===== src/rtl/pipe_pkg.sv =====
// Shared definitions for the execute-stage hazard controller: FSM states and
// forwarding-select encodings.
package pipe_pkg;

  localparam int unsigned REG_W = 5;

  typedef enum logic [1:0] {
    StRun   = 2'd0,
    StStall = 2'd1,
    StFlush = 2'd2
  } state_e;

  localparam logic [1:0] FWD_RF  = 2'b00;
  localparam logic [1:0] FWD_MEM = 2'b10;
  localparam logic [1:0] FWD_WB  = 2'b01;

endpackage


===== src/rtl/fwd_unit.sv =====
// Combinational ALU operand forwarding select for one source register.
// EX/MEM takes priority over MEM/WB; register 0 never forwards.
module fwd_unit
  import pipe_pkg::*;
#(
  parameter int unsigned REG_W = pipe_pkg::REG_W
) (
  input  logic [REG_W-1:0] ex_src,
  input  logic [REG_W-1:0] mem_dst,
  input  logic             mem_regwrite,
  input  logic [REG_W-1:0] wb_dst,
  input  logic             wb_regwrite,
  output logic [1:0]       sel
);

  always_comb begin
    sel = FWD_RF;
    if (mem_regwrite && (mem_dst != '0) && (mem_dst == ex_src)) begin
      sel = FWD_MEM;
    end else if (wb_regwrite && (wb_dst != '0) && (wb_dst == ex_src)) begin
      sel = FWD_WB;
    end
  end

endmodule


===== src/rtl/ex_hazard_ctrl.sv =====
// Hazard and sequencing controller around EX: forwarding, load-use bubble,
// branch flush in MEM, external freeze and saturating debug event counters.
module ex_hazard_ctrl
  import pipe_pkg::*;
#(
  parameter int unsigned REG_W = pipe_pkg::REG_W,
  parameter int unsigned CNT_W = 16
) (
  input  logic             clk,
  input  logic             reset,
  input  logic [REG_W-1:0] id_rs,
  input  logic [REG_W-1:0] id_rt,
  input  logic [REG_W-1:0] ex_rs,
  input  logic [REG_W-1:0] ex_rt,
  input  logic [REG_W-1:0] ex_dst,
  input  logic             ex_memread,
  input  logic [REG_W-1:0] mem_dst,
  input  logic             mem_regwrite,
  input  logic [REG_W-1:0] wb_dst,
  input  logic             wb_regwrite,
  input  logic             mem_branch,
  input  logic             mem_zero,
  input  logic             ext_stall,
  output logic [1:0]       fwd_a,
  output logic [1:0]       fwd_b,
  output logic             pc_write,
  output logic             ifid_write,
  output logic             pipe_en,
  output logic             idex_bubble,
  output logic             pc_src,
  output logic             flush_ifid,
  output logic             flush_idex,
  output logic             flush_exmem,
  output logic [1:0]       state,
  output logic [CNT_W-1:0] stall_count,
  output logic [CNT_W-1:0] flush_count
);

  state_e           state_q, state_d;
  logic [CNT_W-1:0] stall_cnt_q, flush_cnt_q;
  logic             stall_inc, flush_inc;
  logic [1:0]       sel_a, sel_b;
  logic             br_taken, lu_haz;

  fwd_unit #(.REG_W(REG_W)) u_fwd_a (
    .ex_src       (ex_rs),
    .mem_dst      (mem_dst),
    .mem_regwrite (mem_regwrite),
    .wb_dst       (wb_dst),
    .wb_regwrite  (wb_regwrite),
    .sel          (sel_a)
  );

  fwd_unit #(.REG_W(REG_W)) u_fwd_b (
    .ex_src       (ex_rt),
    .mem_dst      (mem_dst),
    .mem_regwrite (mem_regwrite),
    .wb_dst       (wb_dst),
    .wb_regwrite  (wb_regwrite),
    .sel          (sel_b)
  );

  assign br_taken = mem_branch & mem_zero;
  assign lu_haz   = ex_memread & (ex_dst != '0) & ((ex_dst == id_rs) | (ex_dst == id_rt));

  always_comb begin
    fwd_a       = sel_a;
    fwd_b       = sel_b;
    pc_write    = 1'b1;
    ifid_write  = 1'b1;
    pipe_en     = 1'b1;
    idex_bubble = 1'b0;
    pc_src      = 1'b0;
    flush_ifid  = 1'b0;
    flush_idex  = 1'b0;
    flush_exmem = 1'b0;
    state_d     = state_q;
    stall_inc   = 1'b0;
    flush_inc   = 1'b0;

    if (!reset) begin
      // Keep the pipeline quiescent while reset is held.
      fwd_a      = FWD_RF;
      fwd_b      = FWD_RF;
      pc_write   = 1'b0;
      ifid_write = 1'b0;
      pipe_en    = 1'b0;
      state_d    = StRun;
    end else if (ext_stall) begin
      pc_write   = 1'b0;
      ifid_write = 1'b0;
      pipe_en    = 1'b0;
      stall_inc  = 1'b1;
    end else if (br_taken) begin
      pc_src      = 1'b1;
      flush_ifid  = 1'b1;
      flush_idex  = 1'b1;
      flush_exmem = 1'b1;
      flush_inc   = 1'b1;
      state_d     = StFlush;
    end else begin
      unique case (state_q)
        StRun: begin
          if (lu_haz) begin
            pc_write    = 1'b0;
            ifid_write  = 1'b0;
            idex_bubble = 1'b1;
            stall_inc   = 1'b1;
            state_d     = StStall;
          end
        end
        StStall: state_d = StRun;
        StFlush: state_d = StRun;
        default: state_d = StRun;
      endcase
    end
  end

  always_ff @(posedge clk or negedge reset) begin
    if (!reset) begin
      state_q     <= StRun;
      stall_cnt_q <= '0;
      flush_cnt_q <= '0;
    end else begin
      state_q <= state_d;
      if (stall_inc && (stall_cnt_q != '1)) stall_cnt_q <= stall_cnt_q + 1'b1;
      if (flush_inc && (flush_cnt_q != '1)) flush_cnt_q <= flush_cnt_q + 1'b1;
    end
  end

  assign state       = state_q;
  assign stall_count = stall_cnt_q;
  assign flush_count = flush_cnt_q;

endmodule


===== config.mk =====
export PLATFORM = asap7
export DESIGN_NAME = ex_hazard_ctrl
export DESIGN_NICKNAME = d
export VERILOG_FILES = /design/src/rtl/pipe_pkg.sv /design/src/rtl/fwd_unit.sv /design/src/rtl/ex_hazard_ctrl.sv
export SDC_FILE = /design/constraint.sdc
export NUM_CORES = 1
export LEC_CHECK = 0
export BUFFER_PORTS_ARGS = -buffer_cell BUFx2_ASAP7_75t_R
export CAP_MARGIN = 25
export CORE_MARGIN = 1
export CORE_UTILIZATION = 47
export CORNER = BC
export CTS_CLUSTER_SIZE = 20
export DETAILED_ROUTE_END_ITERATION = 12
export MAX_ROUTING_LAYER = M5
export PLACE_DENSITY_LB_ADDON = 0.08
export RECOVER_POWER = 25
export SLEW_MARGIN = 5
export SYNTH_ARGS = -nofsm -noshare
export SYNTH_HDL_FRONTEND = slang
export SYNTH_SLANG_ARGS = --single-unit

===== constraint.sdc =====
# times in ps, capacitances in fF
create_clock -name clk -period 210 [get_ports clk]
set_clock_uncertainty 15 [all_clocks]
set_input_delay 0 -clock clk [delete_from_list [all_inputs] [get_ports clk]]
set_output_delay 0 -clock clk [all_outputs]
set_load 0.5 [all_outputs]

==> flow_metrics.env, run 1 <==
export IMPL_hold_viol=0
export IMPL_fin_nets=452
export IMPL_clkSlewWorstSetupHoldPaths_ps=27
export IMPL_worst_setup_path_end_kind="flop"
export IMPL_grt_pass1_wl_um=1120
export IMPL_nFillCells=396
export IMPL_fin_crit_sh_pct=118
export IMPL_drc=0
export IMPL_min_period_ps=247
export IMPL_layout_drive_gt1_share_pct=54.9
export IMPL_comb_power_share_pct=50.3
export IMPL_synth_compound_area_share_pct=5.25
export IMPL_fp_dieW_um=10.3
export IMPL_critical_path_class="flop to flop"
export IMPL_numCtsBuffers=5
export IMPL_synth_top_area_share_pct=39.7
export IMPL_port_buffers=88
export IMPL_dieHeight_um=10.3
export IMPL_drv_cap=0
export IMPL_cp_start_kind="flop"
export IMPL_m4_length_um=60
export IMPL_p_total_mw=0.892
export IMPL_ys_top_cells_by_count="46 x XNOR2x2, 42 x INVx1, 34 x DFFASRHQNx1"
export IMPL_rsz0062_at_grt="yes"
export IMPL_overflow=0
export IMPL_multi_input_area_um2=17.6
export IMPL_crit_cells=6
export IMPL_synth_top_area_cell="DFFASRHQNx1"
export IMPL_drtIter0Drc=19
export IMPL_cts_max_level=2
export IMPL_power_switching_mw=0.305
export IMPL_coreArea_um2=66.9
export IMPL_wl_m2_um=246
export IMPL_synthXorXnorAreaFrac_pct=24.9
export IMPL_clock_sinks=34
export IMPL_ant_nets=0
export IMPL_finalMaxSlewViolations=0
export IMPL_synthCells=225
export IMPL_p_sw_share_pct=34.2
export IMPL_wl_per_cell_um=1.45
export IMPL_cp_slowest_stage_delay_ps=47
export IMPL_seqCellArea_um2=12.9
export IMPL_cp_arrival_ps=258
export IMPL_status="finished with violations"
export IMPL_yosysWarnings=1
export IMPL_failed_checks="setup timing"
export IMPL_peakVddDrop_mv=4.27
export IMPL_place_gp_congestion=0.547
export IMPL_place_ws_ps=-38.3
export IMPL_grt_max_degree=35
export IMPL_ys_seq_elements=34
export IMPL_synthTopCellsByArea="DFFASRHQNx1 40%, XNOR2x2 23%, INVx1 5.7%"
export IMPL_place_area_um2=45.0
export IMPL_crit_family="simple AND/OR/NAND/NOR gates"
export IMPL_synthDistinctLibCells=28
export IMPL_vias=2662
export IMPL_insertion_delay_ps=39
export IMPL_worst_slew_pin_slew_ps=119
export IMPL_worstPathMaxFanout=5
export IMPL_synthArstFlopShare_pct=100
export IMPL_tns_ps=-455
export IMPL_insertedDiodeCount=0
export IMPL_synth_comb_area_leader="XOR/XNOR gates"
export IMPL_wirelength_um=682
export IMPL_cpMaxStageDelayCell="DFFASRHQNx1"
export IMPL_first_global_vias=2620
export IMPL_max_freq_ghz=4.05
export IMPL_required_ps=221
export IMPL_yosysSeqAreaShare_pct=39.7
export IMPL_die_area_um2=106
export IMPL_cts_tree="done"
export IMPL_synth_most_common_cell="XNOR2x2"
export IMPL_worst_slack_ps=-37.1
export IMPL_areaGrowthSynthToFinish_pct=47.4
export IMPL_syn_area_per_cell_um2=0.144
export IMPL_vias_per_cell=5.66
export IMPL_grt_usage_pct=10.3
export IMPL_firstDrtPassIters=4
export IMPL_top_layer="M5"
export IMPL_crit_chain="OR4x1, OR4x1, OR4x1, OA211x2, AND3x4, XNOR2x2"
export IMPL_seq_power_share_pct=34.6
export IMPL_cts_buffer_depth=2
export IMPL_setup_viol=15
export IMPL_start_util_pct=48.5
export IMPL_rows=30
export IMPL_powerDensity_mw_per_mm2=18600
export IMPL_ios=89
export IMPL_synth_area_um2=32.5
export IMPL_fin_util_pct=71.6
export IMPL_cts_root_buf="BUFx2"
export IMPL_dp_hpwl_um=553
export IMPL_power_frac_clock_pct=15.1
export IMPL_r2r_cells=6
export IMPL_slew_headroom_pct=62.9
export IMPL_synthSimpleGateAreaFrac_pct=23.1
export IMPL_p_int_mw=0.587
export IMPL_p_leak_nw=30.6
export IMPL_hold_class="input port to flop"
export IMPL_cp_common_cell="OR4x1"
export IMPL_finalInstanceArea_um2=47.9
export IMPL_synthFlopType="DFFASRHQNx1"
export IMPL_critPathBufInv=0
export IMPL_m3WireLength_um=336
export IMPL_min_path_cells=6
export IMPL_synth_fa_ha_area_share_pct=0
## path summary, 6_finish.rpt
path | from | endpoint | slack [ps]
setup / recovery | stall_count[10] | stall_count[9] | -37
hold / removal | mem_branch | state[1] | 5
setup reg to reg | stall_count[10] | stall_count[9] | -37
hold reg to reg | stall_count[15] | stall_count[15] | 27
max in group asynchronous | reset | flush_count[7] | 128
min in group asynchronous | reset | stall_count[4] | 20
## worst reg2reg max path, stage delays in order, from the launching register on
cell and delay [ps]:
DFFASRHQNx1 47, OR4x1 32, OR4x1 31, OR4x1 27, OA211x2 36, AND3x4 26, XNOR2x2 20
## power by group through the flow
stage | Combinational, mW | Clock (mW) | Sequential, mW
floorplan | 0.211 | 0 | 0.334
global placement | 0.407 | 0 | 0.314
detailed placement | 0.409 | 0 | 0.315
CTS | 0.441 | 0.135 | 0.308
global route | 0.472 | 0.141 | 0.311
finish | 0.449 | 0.134 | 0.308
## through the flow
step / hold WS, ps / instances
2_1_floorplan: -31.9 / 258
3_3_place_gp: 1.18 / 438
3_5_place_dp: 1.35 / 438
4_1_cts: 4.90 / 465
5_1_grt: 6.79 / 470
6_report: 4.56 / 470
## cell type report
cell class              count  share of cell area (%)
multi-input cells         144                    36.8
tie cells                  34                    3.11
flip-flops and latches     34                    26.9
clock inverters             3                   0.518
inverters                  42                    3.84
clock buffers               5                   0.761
repair buffers            148                    24.4
well taps                  60                    3.65
## state kept, by name, summed over array words and instances (netlist names)
name         count
stall_count     16
state            2
flush_count     16
## layout by cell type (no fill, tap or decap), drive strengths merged
cell type	instances
AND2	7
AND3	12
AND4	5
AND5	6
AO21	4
AOI21	6
BUF	153
DFFASRHQN	34
INV	45
NAND2	6
NOR2	13
NOR3	1
OA21	3
OA211	2
OAI21	2
OR2	3
OR3	10
OR4	10
OR5	4
TIEHI	34
XNOR2	50
## per-layer routing
layer | up-vias | track usage [%]
M1 | 1057 | -
M2 | 1365 | 16.7
M3 | 181 | 16.3
M4 | 59 | 2.51
M5 | 0 | 3.08
M6 | 0 | -
M7 | - | -
## logic make-up after synthesis
group                  after synthesis
flip-flops                          34
other                                1
XOR/XNOR                            50
AND/OR/NAND/NOR                     77
AO/OA/AOI/OAI                       16
buffers and inverters               47
## what timing repair did
action / CTS / global route
setup buffers: 8 / 5
resized for setup: 4 / 1
endpoints found under the hold margin: 38 / 0
setup endpoints to repair: 17 / 19
gates cloned: 1 / 0
hold buffers: 10 / 0
pin swaps: 17 / 7
No activity file was read; power rests on OpenSTA's default activity.
==> run 2, diff against run 1 <==
CORE_UTILIZATION = 45   (was 47)
==> flow_metrics.env, run 2 (synthesized netlist as in run 1, its figures left out) <==
export IMPL_dieHeight_um=10.5
export IMPL_vias=2623
export IMPL_powerDensity_mw_per_mm2=18500
export IMPL_coreArea_um2=70.5
export IMPL_crit_family="simple AND/OR/NAND/NOR gates"
export IMPL_finalMaxSlewViolations=0
export IMPL_cp_common_cell="OR4x1"
export IMPL_clkSlewWorstSetupHoldPaths_ps=28
export IMPL_layout_common_cells="103 x BUFx2, 46 x XNOR2x2, 43 x BUFx3, 42 x INVx1"
export IMPL_peakVddDrop_mv=3.96
export IMPL_final_cells=466
export IMPL_areaGrowthSynthToFinish_pct=45.3
export IMPL_fin_util_pct=66.9
export IMPL_insertion_delay_ps=40
export IMPL_rows=31
export IMPL_seqCellArea_um2=12.9
export IMPL_min_path_cells=6
export IMPL_cts_max_level=2
export IMPL_critPathBufInv=0
export IMPL_ant_nets=0
export IMPL_dpl_cell_count=440
export IMPL_start_util_pct=46.1
export IMPL_grt_usage_pct=10.6
export IMPL_failed_checks="setup timing"
export IMPL_layout_drive_gt1_share_pct=54.0
export IMPL_cts_tree="done"
export IMPL_worst_slew_pin_slew_ps=111
export IMPL_crit_start="stall_count[0]"
export IMPL_place_ws_ps=-37.2
export IMPL_worstPathMaxFanout=7
export IMPL_fp_dieW_um=10.5
export IMPL_insertedDiodeCount=0
export IMPL_rsz0062_at_grt="yes"
export IMPL_firstDrtPassIters=4
export IMPL_wirelength_um=701
export IMPL_dp_hpwl_um=566
export IMPL_place_gp_congestion=0.543
export IMPL_cp_slowest_stage_delay_ps=47
export IMPL_ios=89
export IMPL_final_common_cell="BUFx2"
export IMPL_cts_buffer_depth=2
export IMPL_wl_per_cell_um=1.50
export IMPL_min_delay_start="mem_branch"
export IMPL_drtIter0Drc=43
export IMPL_cpMaxStageDelayCell="DFFASRHQNx1"
export IMPL_cp_arrival_ps=253
export IMPL_critical_path_class="flop to flop"
export IMPL_required_ps=221
export IMPL_hold_class="input port to flop"
export IMPL_fin_nets=446
export IMPL_worst_slack_ps=-31.7
export IMPL_drv_cap=0
export IMPL_tns_ps=-409
export IMPL_first_global_vias=2720
export IMPL_die_area_um2=110
export IMPL_nFillCells=414
export IMPL_vias_per_cell=5.63
export IMPL_port_buffers=88
export IMPL_status="finished with violations"
export IMPL_grt_pass1_wl_um=1180
export IMPL_max_freq_ghz=4.14
export IMPL_numCtsBuffers=5
export IMPL_hold_viol=0
export IMPL_min_period_ps=242
export IMPL_ff2ff_setup_slack_ps=-32
export IMPL_fin_crit_sh_pct=115
export IMPL_cts_root_buf="BUFx2"
export IMPL_cp_start_kind="flop"
export IMPL_overflow=0
export IMPL_drc=0
export IMPL_r2r_end="stall_count[14]"
export IMPL_setup_viol=16
export IMPL_p_leak_nw=30.0
export IMPL_clock_sinks=34
export IMPL_multi_input_area_um2=17.5
export IMPL_reg2reg_from="stall_count[0]"
export IMPL_r2r_cells=6
export IMPL_worst_setup_path_end_kind="flop"
export IMPL_grt_max_degree=35
export IMPL_slew_headroom_pct=65.2
export IMPL_crit_chain="OR4x2, OR4x1, OR4x1, OA211x2, AND3x4, XNOR2x2"
export IMPL_holdPathEnd="state[1]"
==> run 2: cell type report <==
cell class / instances / share of cell area, %
Tie cell: 34 / 3.15
Timing Repair Buffer: 142 / 23.4
Clock buffer: 5 / 0.772
Sequential cell: 34 / 27.3
Clock inverter: 3 / 0.525
Tap cell: 62 / 3.83
Multi-Input combinational cell: 144 / 37.1
Inverter: 42 / 3.89
==> run 2: metrics by stage <==
stage                     power, mW  hold slack [ps]  cell area [um2]
after floorplan               0.545            -31.9             33.9
after global placement        0.724             1.32             45.0
after detailed placement      0.726            0.810             45.0
after CTS                     0.876             5.41             47.1
after global routing          0.909             6.61             47.2
final                         0.875             5.79             47.2
==> run 2: timing repair <==
item | 4_1_cts | 5_1_grt
gates resized for setup | 1 | 0
endpoints found under the hold margin | 41 | 0
pin swaps | 14 | 8
hold buffers | 10 | 0
endpoints found under the setup margin | 16 | 19
setup buffers | 6 | 1
gates cloned | 1 | 0
==> run 2: how the worst max path moves through the flow <==
stage | to | cells past startpoint | slack (ps)
after global placement | stall_count[9] | 6 | -35
after global routing | stall_count[14] | 6 | -37
final | stall_count[14] | 6 | -32
after floorplan | stall_count[12] | 7 | -31
after CTS | stall_count[14] | 6 | -34
after detailed placement | stall_count[9] | 6 | -37
==> run 2: metal layers <==
metal  track usage [%]  routed length (um)  share of wire (%)
M2                16.5                 252                 36
M3                17.3                 346                 49
M4                2.28                  55                7.8
M5                3.59                  47                6.7
M6                   -                   0                  0
M7                   -                   0                  0
==> run 2: where the power goes <==
part | internal, mW | leakage (nW) | total [mW] | switching, mW
Combinational | 0.250 | 25.6 | 0.430 | 0.180
Sequential | 0.279 | 3.98 | 0.309 | 0.0294
Clock | 0.0418 | 0.397 | 0.135 | 0.0937
Total | 0.571 | 30.0 | 0.875 | 0.303
==> run 2: worst register-to-register path: cells and delay by family, from the launching register on <==
kind             cells  stage delay [ps]
AND/OR/NAND/NOR      4              112
flip-flops           1               47
AO/OA/AOI/OAI        1               36
XOR/XNOR             1               20
==> run 3, diff against run 2 <==
CTS_CLUSTER_DIAMETER = 10   (was not set)
PLACE_DENSITY = 0.76   (was not set)
PLACE_DENSITY_LB_ADDON = not set   (was 0.08)
==> flow_metrics.env, run 3 (synthesized netlist as in run 1, its figures left out) <==
export IMPL_status="finished with violations"
export IMPL_failed_checks="setup timing"
export IMPL_critical_path_class="flop to flop"
export IMPL_slew_headroom_pct=65.7
export IMPL_setup_viol=15
export IMPL_cts_max_level=2
export IMPL_rsz0062_at_grt="yes"
export IMPL_peakVddDrop_mv=4.77
export IMPL_drtIter0Drc=23
export IMPL_p_total_mw=0.917
export IMPL_overflow=0
export IMPL_final_cells=463
export IMPL_max_freq_ghz=4.15
export IMPL_place_ws_ps=-41.3
export IMPL_min_period_ps=241
export IMPL_vias=2607
export IMPL_p_leak_nw=29.9
export IMPL_hold_class="input port to flop"
export IMPL_coreArea_um2=70.5
export IMPL_grt_max_degree=35
export IMPL_cp_arrival_ps=251
export IMPL_worst_setup_path_end_kind="flop"
export IMPL_rows=31
export IMPL_final_common_cell="BUFx2"
export IMPL_worst_slack_ps=-31.0
export IMPL_insertedDiodeCount=0
export IMPL_die_area_um2=110
export IMPL_finalMaxSlewViolations=0
export IMPL_cp_start_kind="flop"
export IMPL_r2r_cells=7
export IMPL_start_util_pct=46.1
export IMPL_place_gp_congestion=0.570
export IMPL_worstPathMaxFanout=6
export IMPL_layout_drive_gt1_share_pct=53.4
export IMPL_layout_common_cells="103 x BUFx2, 46 x XNOR2x2, 42 x INVx1, 39 x BUFx3"
export IMPL_ff2ff_setup_slack_ps=-31
export IMPL_numCtsBuffers=5
export IMPL_vias_per_cell=5.63
export IMPL_fp_dieW_um=10.5
export IMPL_ant_nets=0
export IMPL_required_ps=220
export IMPL_first_global_vias=2673
export IMPL_fin_crit_sh_pct=115
export IMPL_r2r_end="stall_count[2]"
export IMPL_dieHeight_um=10.5
export IMPL_clock_sinks=34
export IMPL_tns_ps=-336
export IMPL_hold_viol=0
export IMPL_reg2reg_from="stall_count[0]"
export IMPL_worst_slew_pin_slew_ps=110
export IMPL_wirelength_um=680
export IMPL_cts_root_buf="BUFx2"
export IMPL_dpl_cell_count=438
export IMPL_areaGrowthSynthToFinish_pct=45.1
export IMPL_powerDensity_mw_per_mm2=19500
export IMPL_fin_nets=443
export IMPL_drv_cap=0
export IMPL_crit_start="stall_count[0]"
export IMPL_cts_tree="done"
export IMPL_ios=89
export IMPL_firstDrtPassIters=4
export IMPL_wl_per_cell_um=1.47
export IMPL_insertion_delay_ps=39
export IMPL_cts_buffer_depth=2
export IMPL_crit_end="stall_count[2]"
export IMPL_grt_usage_pct=9.97
export IMPL_port_buffers=88
export IMPL_drc=0
export IMPL_grt_pass1_wl_um=1120
export IMPL_dp_hpwl_um=552
export IMPL_clkSlewWorstSetupHoldPaths_ps=26
==> run 3: cell count changes in the layout (fill, tap and decap cells not counted) <==
cell    change
BUFx3       -4
INVx3       -2
AND3x1      +1
AND3x4      -1
BUFx12      +1
BUFx6f      +1
BUFx8       +1
INVx4       +1
INVx5       -1
==> run 3: how the worst min path moves through the flow <==
| stage | start | end | slack (ps) | cells past startpoint |
|---|---|---|---|---|
| after floorplan | reset | flush_count[0] | -32 | 0 |
| after global placement | reset | stall_count[15] | 13 | 2 |
| after detailed placement | reset | stall_count[15] | 13 | 2 |
| after CTS | ex_memread | state[0] | 0.5 | 5 |
| after global routing | ex_memread | state[0] | 0.3 | 5 |
| final | ex_memread | state[0] | 2 | 5 |
==> run 3: area by class of cell <==
type                            instances  area (um2)
Fill cell                             389        23.4
Tie cell                               34        1.49
Tap cell                               62        1.81
Clock buffer                            7       0.773
Inverter                               42        1.84
Clock inverter                          1      0.0875
Timing Repair Buffer                  139        10.8
Multi-Input combinational cell        144        17.4
Sequential cell                        34        12.9
==> run 3: metal layers <==
metal	global-route usage, %	part of all wire, %	wire, um	vias up
M1	-	-	-	1038
M2	15.4	35	237	1368
M3	16.2	49	332	148
M4	2.87	11	73	53
M5	2.75	5.3	36	0
M6	-	0	0	0
M7	-	0	0	-
==> run 3: what timing repair did <==
| item | CTS | global route |
|---|---|---|
| hold buffers | 9 | 0 |
| setup endpoints to repair | 16 | 18 |
| hold endpoints to repair | 41 | 0 |
| setup buffers | 6 | 1 |
| cloned | 1 | 0 |
| pin swaps | 12 | 4 |
| resized for setup | 2 | 0 |
==> run 3: worst max-delay path, stage by stage, from the launching register on <==
cell         delay (ps)
DFFASRHQNx1          47
OR4x2                34
OR4x1                28
OR4x1                26
OA211x2              35
BUFx6f               18
AND2x4               15
XNOR2x1               8
==> run 3: power breakdown <==
part           switching, mW  internal [mW]  leakage (nW)
clock                 0.0868         0.0886         0.663
sequential            0.0294          0.279          3.99
combinational          0.178          0.255          25.3
==> run 3: stage by stage <==
| stage | hold slack (ps) | instance area, um2 | util (%) |
|---|---|---|---|
| 2_1_floorplan | -31.9 | 33.9 | - |
| 3_3_place_gp | 12.8 | 44.8 | 63.5 |
| 3_5_place_dp | 13.5 | 44.8 | 63.5 |
| 4_1_cts | 0.473 | 47.0 | 66.7 |
| 5_1_grt | 0.314 | 47.1 | 66.8 |
| 6_report | 1.58 | 47.1 | 66.8 |
